### config.mk
export PLATFORM = asap7
export DESIGN_NAME = intr_request_ctrl
export DESIGN_NICKNAME = d
export VERILOG_FILES = /design/src/rtl/intr_request_ctrl.sv
export SDC_FILE = /design/constraint.sdc
export NUM_CORES = 1
export LEC_CHECK = 0
export BUFFER_PORTS_ARGS = -buffer_cell BUFx3_ASAP7_75t_R
export CORE_ASPECT_RATIO = 1.25
export CORE_MARGIN = 1
export CORE_UTILIZATION = 48
export CORNER = TC
export DETAILED_ROUTE_END_ITERATION = 12
export PLACE_DENSITY = 0.75
export SYNTH_ARGS = -nofsm -noshare
export SYNTH_HDL_FRONTEND = slang
export SYNTH_SLANG_ARGS = --single-unit
### constraint.sdc
# times in ps, capacitances in fF
create_clock -name clk -period 177 [get_ports clk]
set_clock_uncertainty 20 [all_clocks]
set_input_delay 8.85 -clock clk [delete_from_list [all_inputs] [get_ports clk]]
set_output_delay 8.85 -clock clk [all_outputs]
set_load 2 [all_outputs]
### src/rtl/intr_request_ctrl.sv
// Interrupt request controller: synchronises and edge-detects external pins, latches
// masked pending bits, and drives a fixed-priority INTR handshake with the control unit.
module intr_request_ctrl #(
    parameter int unsigned           NUM_SRC  = 4,
    parameter int unsigned           ID_W     = 2,
    parameter logic [NUM_SRC-1:0]    MASK_RST = '0
) (
    input  logic               clk,
    input  logic               rst,
    input  logic [NUM_SRC-1:0] irq_in,
    input  logic               int_ack,
    input  logic               rti_done,
    input  logic               mask_wr,
    input  logic [NUM_SRC-1:0] mask_data,
    output logic               INTR,
    output logic [ID_W-1:0]    irq_id,
    output logic               in_service,
    output logic [NUM_SRC-1:0] pending
);

    typedef enum logic [1:0] {
        IDLE    = 2'b00,
        REQ     = 2'b01,
        SERVICE = 2'b10
    } state_t;

    state_t             state_q, state_d;
    logic [NUM_SRC-1:0] sync1_q, sync2_q, prev_q;
    logic [NUM_SRC-1:0] pending_q, pending_d;
    logic [NUM_SRC-1:0] mask_q, mask_d;
    logic               intr_q, intr_d;
    logic [ID_W-1:0]    irq_id_q, irq_id_d;
    logic               in_service_q, in_service_d;

    logic [NUM_SRC-1:0] rise;
    logic [NUM_SRC-1:0] eligible;
    logic [NUM_SRC-1:0] clr_oh;
    logic [ID_W-1:0]    winner;

    assign rise     = sync2_q & ~prev_q;
    assign eligible = pending_q & ~mask_q;
    assign mask_d   = mask_wr ? mask_data : mask_q;

    // Set is OR'ed in after the clear so a fresh edge in the ack cycle is kept.
    assign pending_d = (pending_q & ~clr_oh) | rise;

    always_comb begin
        winner = '0;
        for (int unsigned i = NUM_SRC; i > 0; i--) begin
            if (eligible[i-1]) begin
                winner = ID_W'(i - 1);
            end
        end
    end

    always_comb begin
        state_d      = state_q;
        intr_d       = intr_q;
        irq_id_d     = irq_id_q;
        in_service_d = in_service_q;
        clr_oh       = '0;
        case (state_q)
            IDLE: begin
                intr_d       = 1'b0;
                in_service_d = 1'b0;
                if (|eligible) begin
                    irq_id_d = winner;
                    intr_d   = 1'b1;
                    state_d  = REQ;
                end
            end
            REQ: begin
                intr_d = 1'b1;
                if (int_ack) begin
                    for (int unsigned i = 0; i < NUM_SRC; i++) begin
                        if (irq_id_q == ID_W'(i)) begin
                            clr_oh[i] = 1'b1;
                        end
                    end
                    intr_d       = 1'b0;
                    in_service_d = 1'b1;
                    state_d      = SERVICE;
                end
            end
            SERVICE: begin
                intr_d       = 1'b0;
                in_service_d = 1'b1;
                if (rti_done) begin
                    in_service_d = 1'b0;
                    state_d      = IDLE;
                end
            end
            default: begin
                intr_d       = 1'b0;
                in_service_d = 1'b0;
                state_d      = IDLE;
            end
        endcase
    end

    always_ff @(posedge clk) begin
        if (!rst) begin
            sync1_q      <= '0;
            sync2_q      <= '0;
            prev_q       <= '0;
            pending_q    <= '0;
            mask_q       <= MASK_RST;
            state_q      <= IDLE;
            intr_q       <= 1'b0;
            irq_id_q     <= '0;
            in_service_q <= 1'b0;
        end else begin
            sync1_q      <= irq_in;
            sync2_q      <= sync1_q;
            prev_q       <= sync2_q;
            pending_q    <= pending_d;
            mask_q       <= mask_d;
            state_q      <= state_d;
            intr_q       <= intr_d;
            irq_id_q     <= irq_id_d;
            in_service_q <= in_service_d;
        end
    end

    assign INTR       = intr_q;
    assign irq_id     = irq_id_q;
    assign in_service = in_service_q;
    assign pending    = pending_q;

endmodule

==> results of run 1 <==
[Yosys cell counts]
library cell	count
OR3x1	5
INVx1	24
AO22x1	2
INVx2	1
DFFHQNx1	26
AO32x1	4
NAND2x1	6
AO21x1	2
AND4x1	1
AND3x1	3
BUFx2	2
OA211x2	5
AOI21x1	1
AO221x1	1
AND2x2	12
AND5x1	1
AND4x2	1
OA21x2	5
[power groups by stage]
| stage | Combinational (µW) | Sequential, µW | Clock (µW) |
|---|---|---|---|
| after floorplan | 35.0 | 199 | 0 |
| after global placement | 55.8 | 199 | 0 |
| after detailed placement | 56.7 | 199 | 0 |
| after CTS | 80.9 | 191 | 74.0 |
| after global routing | 91.9 | 191 | 78.2 |
| final | 88.6 | 191 | 73.3 |
[worst max-delay path by stage]
stage | start | endpoint | slack [ps]
2_1_floorplan | state_q[1]$_SDFFE_PN0P_ | pending[1]$_SDFF_PN0_ | -21
3_3_place_gp | state_q[1]$_SDFFE_PN0P_ | pending[2]$_SDFF_PN0_ | -26
3_5_place_dp | state_q[1]$_SDFFE_PN0P_ | pending[1]$_SDFF_PN0_ | -28
4_1_cts | state_q[0]$_SDFFE_PN0P_ | irq_id[0]$_SDFFE_PN0P_ | -25
5_1_grt | state_q[0]$_SDFFE_PN0P_ | irq_id[0]$_SDFFE_PN0P_ | -31
6_report | state_q[0]$_SDFFE_PN0P_ | irq_id[0]$_SDFFE_PN0P_ | -25
[state kept, by name, indices dropped and copies added, names as in the netlist]
| register | cells |
|---|---|
| INTR | 1 |
| in_service | 1 |
| irq_id | 2 |
| mask_q | 4 |
| pending | 4 |
| prev_q | 4 |
| state_q | 2 |
| sync1_q | 4 |
| sync2_q | 4 |
[layout make-up]
| type | count | area (µm²) |
|---|---|---|
| well taps | 42 | 1.22 |
| fillers | 114 | 4.43 |
| clock inverters | 1 | 0.0729 |
| repair buffers | 84 | 7.03 |
| multi-input cells | 49 | 5.16 |
| flip-flops and latches | 26 | 7.58 |
| inverters | 25 | 1.22 |
| clock buffers | 3 | 0.219 |
[per-layer routing]
layer	GRT usage (%)	share of wire (%)	vias to the layer above
M7	0	0	-
M6	0	0	0
M5	2.22	4.3	0
M4	2.36	7.3	13
M3	17.6	57	55
M2	12.1	31	625
M1	-	-	502
[cell families (layout without fill, tap and decap cells)]
| kind of cell | after synthesis | count (layout) |
|---|---|---|
| flip-flops | 26 | 26 |
| AND/OR/NAND/NOR | 29 | 29 |
| AO/OA/AOI/OAI | 20 | 20 |
| buffers and inverters | 27 | 113 |
[worst min-delay path, delay by kind of cell]
family	cells	cell delay (ps)
compound gates	2	53
buf+inv	2	33
[what timing repair did]
| item | 4_1_cts | 5_1_grt |
|---|---|---|
| setup endpoints to repair | 16 | 16 |
| hold endpoints to repair | 26 | 0 |
| resized for setup | 9 | 6 |
| hold buffers | 46 | 0 |
| setup buffers | 6 | 3 |
| gates cloned | 0 | 0 |
| pin swaps | 6 | 8 |
[stage by stage]
stage / util (%) / setup WS [ps] / area [µm²] / TNS, ps
4_1_cts: 81.5 / -25.3 / 22.0 / -199
3_5_place_dp: 64.3 / -28.3 / 17.3 / -189
5_1_grt: 83.5 / -30.9 / 22.5 / -281
3_3_place_gp: 64.3 / -25.7 / 17.3 / -167
6_report: 83.5 / -24.5 / 22.5 / -216
2_1_floorplan: - / -20.9 / 13.7 / -119
==> metrics.csv, run 1 <==
stage,metric,value,unit
worst_setup_path,cp_num_cells,4,
worst_setup_path,slowest_stage,DFFHQNx1,
synthesis,syn_area_per_cell,0.134,µm²
synthesis,synth.area.top_cells,"DFFHQNx1 55%, AND2x2 7.7%, INVx1 7.7%, OA211x2 4.3%, NAND2x1 3.8%",
power_and_ir_drop,ir_drop,9.41,mV
worst_setup_path,cp_num_buf_inv,0,
drt,via_per_inst,5.20,
worst_setup_path,r2r_start,state_q[0]$_SDFFE_PN0P_,
drt,first_iter_violations,15,
synthesis,ys_seq_area_share,55.3,%
power_and_ir_drop,seqPwrFrac,54.1,%
cts,clock_latency,52,ps
synthesis,yosysUniqueCellTypes,18,
hold_path,min_path_cells,4,
power_and_ir_drop,power.share.combinational,25.1,%
synthesis,synth_top_area_share,55.3,%
finish,diodes,0,
finish,stdcell_count,230,
drt,remaining_drc_errors,0,
floorplan,row_count,21,
floorplan,design.core.area,26.9,µm²
cts,tritoncts,built,
power_and_ir_drop,power,353,µW
finish,drive_gt1_share,64.4,%
timing,fin_worst_hold_slack,3.04,ps
synthesis,synth_top_cell_by_area,DFFHQNx1,
finish,layout_common_cells,"49 x BUFx2, 32 x BUFx3, 26 x DFFHQNx1, 17 x INVx1, 12 x AND2x2",
placement,gp_congestion,0.479,
worst_setup_path,critPathArrivalTime,219,ps
synthesis,ys_warn_count,1,
worst_setup_path,crit_fanout,4,
floorplan,io_pins,21,
worst_setup_path,cp-end-kind,flip-flop,
timing,setup_ws,-24.5,ps
global_routing,grt_max_degree,17,
placement,io_buffers,20,
cts,cts.sinks,26,
timing,period_share,114,%
worst_setup_path,r2r_end,irq_id[0]$_SDFFE_PN0P_,
drt,first_pass_iters,2,
outcome,violations,negative setup slack,
synthesis,ys_ff_latch,26,
power_and_ir_drop,leakage,0.0226,µW
drt,route.m3.wl,172,µm
placement,dpl.cell_count,171,
cts,cts_buffers,3,
synthesis,synthCells,102,
global_routing,track_usage,7.15,%
cts,h-tree-depth,1,
drt,ant_nets,0,
timing,fin_crit,202,ps
power_and_ir_drop,pwr-share-clk,20.8,%
finish,area_growth,64.3,%
drt,routed-wl-m4,22,µm
power_and_ir_drop,p_int,259,µW
synthesis,syn_area,13.7,µm²
synthesis,synth_nets,115,
cts,cts_buffer_depth,2,
global_routing,grt_pass1_vias,1212,
global_routing,grt_pass1_wl,473,µm
floorplan,die_y,7.97,µm
worst_setup_path,crit_type,flip-flop to flip-flop,
worst_setup_path,crit_required,195,ps
finish,final_common_cell,BUFx2,
synthesis,synth_compound_area_share,16.5,%
floorplan,dieArea,54.1,µm²
worst_setup_path,reg2reg_depth,4,
drt,vias,1195,
drt,wl_per_cell,1.32,µm
finish,nNetsFinal,202,
synthesis,synth-xor-area-share,0,%
synthesis,synth-simple-area-share,19.0,%
timing,relSlewSlack,79.8,%
cts,clkTransAtPathRegs,46,ps
power_and_ir_drop,p_per_area,15700,mW/mm²
run,drv_cap,0,
worst_setup_path,max_stage_delay,72,ps
power_and_ir_drop,switching_share,26.6,%
worst_setup_path,critPathTopFamily,simple AND/OR/NAND/NOR gates,
cts,cts-root-buf,BUFx2,
floorplan,die_w,6.78,µm
drt,drt-total-wl,303,µm
timing,slew_violations,0,
timing,hold_violations,0,
timing,tightest_slew,64.5,ps
hold_path,hold_class,primary input to flip-flop,
worst_setup_path,rrSetupSlack,-25,ps
power_and_ir_drop,p_sw,93.7,µW
worst_setup_path,startpoint_type,flip-flop,
placement,dp_hpwl,170,µm
timing,rsz0062_at_grt,true,
outcome,status,"complete, but fails checks",
hold_path,min_from,int_ack,
worst_setup_path,worstPathCellList,NAND2x1 > OR3x1 > AO21x1 > AND4x1,
synthesis,synth_adder_area_share,0,%
floorplan,start_util,50.9,%
global_routing,grt-ovfl-total,0,
drt,wl_m2,95,µm
hold_path,holdPathEnd,in_service$_SDFFE_PN0P_,
timing,max_freq,4960,MHz
synthesis,synth_comb_area_leader,simple AND/OR/NAND/NOR gates,
timing,setup_violations,16,
No activity file was read; power rests on OpenSTA's default activity.
==> inputs of run 2 (changes only) <==
--- a/config.mk
+++ b/config.mk
@@ -6,12 +6,12 @@
 export NUM_CORES = 1
 export LEC_CHECK = 0
 export BUFFER_PORTS_ARGS = -buffer_cell BUFx3_ASAP7_75t_R
-export CORE_ASPECT_RATIO = 1.25
+export CORE_ASPECT_RATIO = 1.2
 export CORE_MARGIN = 1
-export CORE_UTILIZATION = 48
+export CORE_UTILIZATION = 37
 export CORNER = TC
 export DETAILED_ROUTE_END_ITERATION = 12
-export PLACE_DENSITY = 0.75
+export HOLD_SLACK_MARGIN = 15.0
 export SYNTH_ARGS = -nofsm -noshare
 export SYNTH_HDL_FRONTEND = slang
 export SYNTH_SLANG_ARGS = --single-unit
==> run 2 against run 1 <==
Against the previous run: the flow still finishes with violations (negative setup slack); sequential share of layout area down 2.0 points; critical path depth unchanged; sequential cell count unchanged; first-iteration DRC count down 13%; clock power up 8.3%; wire length down 5.6%; sequential power about the same; largest power group unchanged.
==> metrics.csv, run 2 (synthesis results as in run 1) <==
stage,metric,value,unit,change
timing,hold_violations,0,,unchanged
global_routing,grt_pass1_wl,511,µm,was 473 µm
worst_setup_path,slowest_stage,DFFHQNx1,,unchanged
power_and_ir_drop,power.share.combinational,25.2,%,was 25.1%
finish,diodes,0,,unchanged
global_routing,track_usage,5.90,%,was 7.15%
finish,nNetsFinal,221,,was 202
power_and_ir_drop,p_sw,91.1,µW,was 93.7 µW
power_and_ir_drop,switching_share,25.2,%,was 26.6%
floorplan,row_count,24,,was 21
placement,dpl_cell_area,17.5,µm²,was 17.3 µm²
timing,tightest_slew,66.6,ps,was 64.5 ps
drt,first_pass_iters,3,,was 2
cts,clkTransAtPathRegs,44,ps,was 46 ps
cts,clock_latency,51,ps,was 52 ps
power_and_ir_drop,leakage,0.0244,µW,was 0.0226 µW
timing,rsz0062_at_grt,true,,unchanged
worst_setup_path,crit_fanout,4,,unchanged
global_routing,grt_use_m3,13.2,%,was 17.6%
cts,cts_buffer_depth,2,,unchanged
global_routing,grt_max_degree,18,,was 17
finish,drive_gt1_share,66.7,%,was 64.4%
cts,tritoncts,built,,unchanged
global_routing,grt_use_m4,1.56,%,was 2.36%
cts,h-tree-depth,1,,unchanged
floorplan,io_pins,21,,unchanged
timing,max_freq,4860,MHz,was 4960 MHz
finish,stdcell_count,255,,was 230
worst_setup_path,critPathLaunch,state_q[1]$_SDFFE_PN0P_,,was state_q[0]$_SDFFE_PN0P_
drt,ant_nets,0,,unchanged
power_and_ir_drop,ir_drop,6.11,mV,was 9.41 mV
timing,fin_crit,206,ps,was 202 ps
cts,cts.sinks,26,,unchanged
worst_setup_path,critPathArrivalTime,238,ps,was 219 ps
worst_setup_path,max_stage_delay,75,ps,was 72 ps
finish,area_growth,74.5,%,was 64.3%
placement,dp_hpwl,175,µm,was 170 µm
drt,first_iter_violations,13,,was 15
power_and_ir_drop,pwr-share-clk,21.9,%,was 20.8%
global_routing,grt-ovfl-total,0,,unchanged
placement,dpl.cell_count,177,,was 171
worst_setup_path,critPathTopFamily,flip-flops,,was simple AND/OR/NAND/NOR gates
cts,cts-root-buf,BUFx2,,unchanged
worst_setup_path,startpoint_type,flip-flop,,unchanged
outcome,violations,negative setup slack,,unchanged
drt,vias,1249,,"was 1,195"
global_routing,grt_pass1_vias,1353,,"was 1,212"
floorplan,die_w,7.56,µm,was 6.78 µm
power_and_ir_drop,p_per_area,15100,mW/mm²,"was 15,700 mW/mm²"
worst_setup_path,crit_required,209,ps,was 195 ps
run,drv_cap,0,,unchanged
drt,drt-total-wl,286,µm,was 303 µm
floorplan,die_y,8.67,µm,was 7.97 µm
global_routing,grt_use_m2,10.8,%,was 12.1%
hold_path,min_from,rti_done,,was int_ack
timing,slew_violations,0,,unchanged
finish,design_area,23.9,µm²,was 22.5 µm²
hold_path,hold_class,primary input to flip-flop,,unchanged
finish,layout_common_cells,"69 x BUFx2, 29 x BUFx3, 26 x DFFHQNx1, 18 x INVx1, 12 x AND2x2",,"was 49 x BUFx2, 32 x BUFx3, 26 x DFFHQNx1, 17 x INVx1, 12 x AND2x2"
timing,period_share,116,%,was 114%
cts,cts_buffers,3,,unchanged
worst_setup_path,worstPathCellList,INVx2 > OR3x1 > OR3x1 > AO32x1,,was NAND2x1 > OR3x1 > AO21x1 > AND4x1
outcome,status,"complete, but fails checks",,unchanged
worst_setup_path,cpMostUsedCell,OR3x1,,
floorplan,dieArea,65.5,µm²,was 54.1 µm²
timing,relSlewSlack,79.2,%,was 79.8%
timing,fin_worst_hold_slack,22.3,ps,was 3.04 ps
floorplan,start_util,38.4,%,was 50.9%
power_and_ir_drop,power,362,µW,was 353 µW
placement,gp_congestion,0.480,,was 0.479
drt,remaining_drc_errors,0,,unchanged
worst_setup_path,cp-end-kind,flip-flop,,unchanged
finish,final_core_util,67.0,%,was 83.5%
worst_setup_path,r2r_start,state_q[1]$_SDFFE_PN0P_,,was state_q[0]$_SDFFE_PN0P_
placement,io_buffers,20,,unchanged
timing,setup_ws,-28.7,ps,was -24.5 ps
finish,final_common_cell,BUFx2,,unchanged
power_and_ir_drop,seqPwrFrac,52.8,%,was 54.1%
global_routing,top_usage_layer,M3,,unchanged
worst_setup_path,cp_num_buf_inv,1,,was 0
drt,via_per_inst,4.90,,was 5.20
floorplan,design.core.area,35.7,µm²,was 26.9 µm²
worst_setup_path,crit_type,flip-flop to flip-flop,,unchanged
drt,wl_per_cell,1.12,µm,was 1.32 µm
timing,setup_violations,16,,unchanged
power_and_ir_drop,p_int,271,µW,was 259 µW
## run 2: layout make-up
class / instances / area [µm²]
inverter: 25 / 1.20
sequential: 26 / 7.58
clock buffer: 4 / 0.335
tap: 48 / 1.40
fill: 201 / 11.8
timing repair buffer: 103 / 8.51
multi-input combinational: 49 / 4.88
## run 2: final timing paths
check	endpoint	slack [ps]	cells after the start
max reg2reg	pending[2]$_SDFF_PN0_	-29	4
min	in_service$_SDFFE_PN0P_	22	7
min reg2reg	pending[1]$_SDFF_PN0_	31	1
max	pending[2]$_SDFF_PN0_	-29	4
## run 2: power by group through the flow
stage | registers, µW | clock network, µW | logic, µW
floorplan | 199 | 0 | 35.0
global placement | 199 | 0 | 57.1
detailed placement | 199 | 0 | 57.5
CTS | 191 | 80.7 | 89.6
global route | 192 | 85.1 | 95.2
finish | 191 | 79.4 | 91.3
## run 2: stage by stage
stage / worst slack (ps) / TNS [ps]
finish: -28.7 / -223
global route: -30.4 / -302
CTS: -25.5 / -214
detailed placement: -29.5 / -184
global placement: -26.1 / -165
floorplan: -20.9 / -119
## run 2: layer usage
layer | vias to the layer above | routed length (µm)
M1 | 540 | -
M2 | 646 | 102
M3 | 51 | 152
M4 | 12 | 17
M5 | 0 | 13
M6 | 0 | 0
M7 | - | 0
## run 2: worst reg2reg max path, delay by kind of cell, from the launching register on
kind / cells / stage delay (ps)
flops: 1 / 75
simple gates: 2 / 70
buf+inv: 1 / 14
compound gates: 1 / 29
## run 2: what timing repair did
action | in CTS | in global routing
endpoints found under the setup margin | 16 | 17
pin swaps | 11 | 3
hold buffers | 66 | 0
setup buffers | 7 | 2
hold endpoints to repair | 26 | 0
resized for setup | 11 | 2
==> inputs of run 3 (changes only) <==
--- a/config.mk
+++ b/config.mk
@@ -6,12 +6,15 @@
 export NUM_CORES = 1
 export LEC_CHECK = 0
 export BUFFER_PORTS_ARGS = -buffer_cell BUFx3_ASAP7_75t_R
-export CORE_ASPECT_RATIO = 1.2
+export CELL_PAD_IN_SITES_DETAIL_PLACEMENT = 2
+export CELL_PAD_IN_SITES_GLOBAL_PLACEMENT = 2
 export CORE_MARGIN = 1
-export CORE_UTILIZATION = 37
+export CORE_UTILIZATION = 31
 export CORNER = TC
 export DETAILED_ROUTE_END_ITERATION = 12
 export HOLD_SLACK_MARGIN = 15.0
+export PLACE_DENSITY_LB_ADDON = 0.1
+export REMOVE_ABC_BUFFERS = 1
 export SYNTH_ARGS = -nofsm -noshare
 export SYNTH_HDL_FRONTEND = slang
 export SYNTH_SLANG_ARGS = --single-unit
==> run 3 against run 2 <==
Against the previous run: the run still ends with negative setup slack unresolved; worst setup slack worse by 3.3 ps; sequential power hardly changed; worst hold slack better by 0.64 ps; non-clock buffer count stayed put; fmax is 1.6% lower; count of clock-buffer cells in the layout decreased by 1; register-to-register slack worse by 3 ps; critical path type unchanged.
==> metrics.csv, run 3 (synthesis results as in run 1) <==
stage,metric,value,unit,change
worst_setup_path,crit_type,flip-flop to flip-flop,,unchanged
drt,routed-wl-m4,24,µm,was 17 µm
timing,hold_violations,0,,unchanged
timing,period_share,118,%,was 116%
power_and_ir_drop,p_per_area,15000,mW/mm²,"was 15,100 mW/mm²"
floorplan,start_util,32.1,%,was 38.4%
finish,layout_common_cells,"67 x BUFx2, 34 x BUFx3, 26 x DFFHQNx1, 17 x INVx1, 12 x AND2x2",,"was 69 x BUFx2, 29 x BUFx3, 26 x DFFHQNx1, 18 x INVx1, 12 x AND2x2"
worst_setup_path,crit_required,210,ps,was 209 ps
drt,ant_nets,0,,unchanged
timing,tightest_slew,65.1,ps,was 66.6 ps
finish,area_growth,74.8,%,was 74.5%
hold_path,min_from,mask_wr,,was rti_done
floorplan,io_pins,21,,unchanged
timing,relSlewSlack,79.7,%,was 79.2%
timing,max_freq,4780,MHz,was 4860 MHz
drt,first_iter_violations,16,,was 13
outcome,violations,negative setup slack,,unchanged
timing,setup_ws,-32.1,ps,was -28.7 ps
drt,first_pass_iters,2,,was 3
timing,fin_worst_hold_slack,23.0,ps,was 22.3 ps
drt,remaining_drc_errors,0,,unchanged
cts,cts_buffers,3,,unchanged
drt,highest_layer,M5,,unchanged
drt,vias,1321,,"was 1,249"
finish,nNetsFinal,221,,unchanged
power_and_ir_drop,power,358,µW,was 362 µW
cts,h-tree-depth,1,,unchanged
drt,via_per_inst,5.20,,was 4.90
timing,fin_crit,209,ps,was 206 ps
timing,setup_violations,16,,unchanged
cts,clock_latency,51,ps,about the same
drt,route.m3.wl,254,µm,was 152 µm
worst_setup_path,r2r_start,state_q[1]$_SDFFE_PN0P_,,unchanged
global_routing,grt-ovfl-total,0,,unchanged
placement,dp_hpwl,184,µm,was 175 µm
worst_setup_path,cp-endpoint,pending[2]$_SDFF_PN0_,,unchanged
cts,cts.sinks,26,,unchanged
worst_setup_path,rrSetupSlack,-32,ps,was -29 ps
timing,rsz0062_at_grt,true,,unchanged
global_routing,grt_pass1_wl,718,µm,was 511 µm
worst_setup_path,startpoint_type,flip-flop,,unchanged
outcome,status,"complete, but fails checks",,unchanged
run,drv_cap,0,,unchanged
finish,drive_gt1_share,68.0,%,was 66.7%
cts,cts_buffer_depth,2,,unchanged
finish,final_common_cell,BUFx2,,unchanged
worst_setup_path,reg2reg_depth,4,,unchanged
drt,wl_m2,166,µm,was 102 µm
hold_path,hold_class,primary input to flip-flop,,unchanged
drt,drt-total-wl,455,µm,was 286 µm
worst_setup_path,critPathArrivalTime,242,ps,was 238 ps
floorplan,dieArea,74.8,µm²,was 65.5 µm²
placement,gp_congestion,0.478,,was 0.480
power_and_ir_drop,leakage,0.0241,µW,was 0.0244 µW
global_routing,track_usage,7.68,%,was 5.90%
floorplan,die_w,8.65,µm,was 7.56 µm
placement,io_buffers,20,,unchanged
finish,diodes,0,,unchanged
worst_setup_path,cp-end-kind,flip-flop,,unchanged
worst_setup_path,r2r_end,pending[2]$_SDFF_PN0_,,unchanged
timing,setup_tns,-326,ps,was -223 ps
floorplan,die_y,8.65,µm,was 8.67 µm
worst_setup_path,crit_fanout,4,,unchanged
floorplan,design.core.area,42.7,µm²,was 35.7 µm²
worst_setup_path,critPathLaunch,state_q[1]$_SDFFE_PN0P_,,unchanged
cts,tritoncts,built,,unchanged
timing,slew_violations,0,,unchanged
global_routing,grt_pass1_vias,1451,,"was 1,353"
cts,cts-root-buf,BUFx2,,unchanged
power_and_ir_drop,ir_drop,3.27,mV,was 6.11 mV
drt,wl_per_cell,1.79,µm,was 1.12 µm
global_routing,grt_max_degree,18,,unchanged
floorplan,row_count,24,,unchanged
cts,clkTransAtPathRegs,45,ps,was 44 ps
[run 3: critical path, stage by stage, from the launching register on]
cell	delay, ps
DFFHQNx1	76
INVx2	14
OR3x2	41
OR3x1	30
AO32x1	29
[run 3: worst min path at each step]
stage          cells after the start                endpoint  slack, ps
6_report                           5  mask_q[1]$_SDFFE_PN0P_         23
5_1_grt                            5  mask_q[1]$_SDFFE_PN0P_         25
4_1_cts                            5  mask_q[1]$_SDFFE_PN0P_         19
2_1_floorplan                      1  irq_id[1]$_SDFFE_PN0P_         -9
3_3_place_gp                       2   sync1_q[1]$_SDFF_PN0_         10
3_5_place_dp                       2   sync1_q[1]$_SDFF_PN0_         10
[run 3: routing by layer]
metal  GRT usage [%]  vias up
M4              2.34       12
M1                 -      539
M7                 0        -
M3              17.8       42
M5              1.88        0
M6                 0        0
M2              14.6      728
[run 3: what timing repair did]
action / 4_1_cts / 5_1_grt
pin swaps: 13 / 9
setup buffers: 7 / 3
setup endpoints to repair: 15 / 17
hold buffers: 65 / 0
gates resized for setup: 11 / 5
endpoints found under the hold margin: 26 / 0
[run 3: power by group]
group	internal [µW]	switching (µW)	leakage, µW
Combinational	58.4	38.0	0.0180
Clock	17.9	52.0	0.000205
Sequential	185	7.21	0.00583
Total	261	97.2	0.0241
[run 3: through the flow]
| stage | utilization (%) | instance area [µm²] | worst slack (ps) | instances |
|---|---|---|---|---|
| 2_1_floorplan | - | 13.6 | -22.0 | 100 |
| 3_3_place_gp | 41.0 | 17.5 | -31.4 | 177 |
| 3_5_place_dp | 41.0 | 17.5 | -33.7 | 177 |
| 4_1_cts | 55.3 | 23.6 | -28.5 | 252 |
| 5_1_grt | 56.1 | 24.0 | -36.8 | 254 |
| 6_report | 56.1 | 24.0 | -32.1 | 254 |
[run 3: area by class of cell]
| class | count | area (µm²) |
|---|---|---|
| tap | 48 | 1.40 |
| timing repair buffer | 103 | 8.37 |
| clock buffer | 3 | 0.219 |
| multi-input combinational | 49 | 5.18 |
| fill | 342 | 18.7 |
| sequential | 26 | 7.58 |
| inverter | 25 | 1.21 |
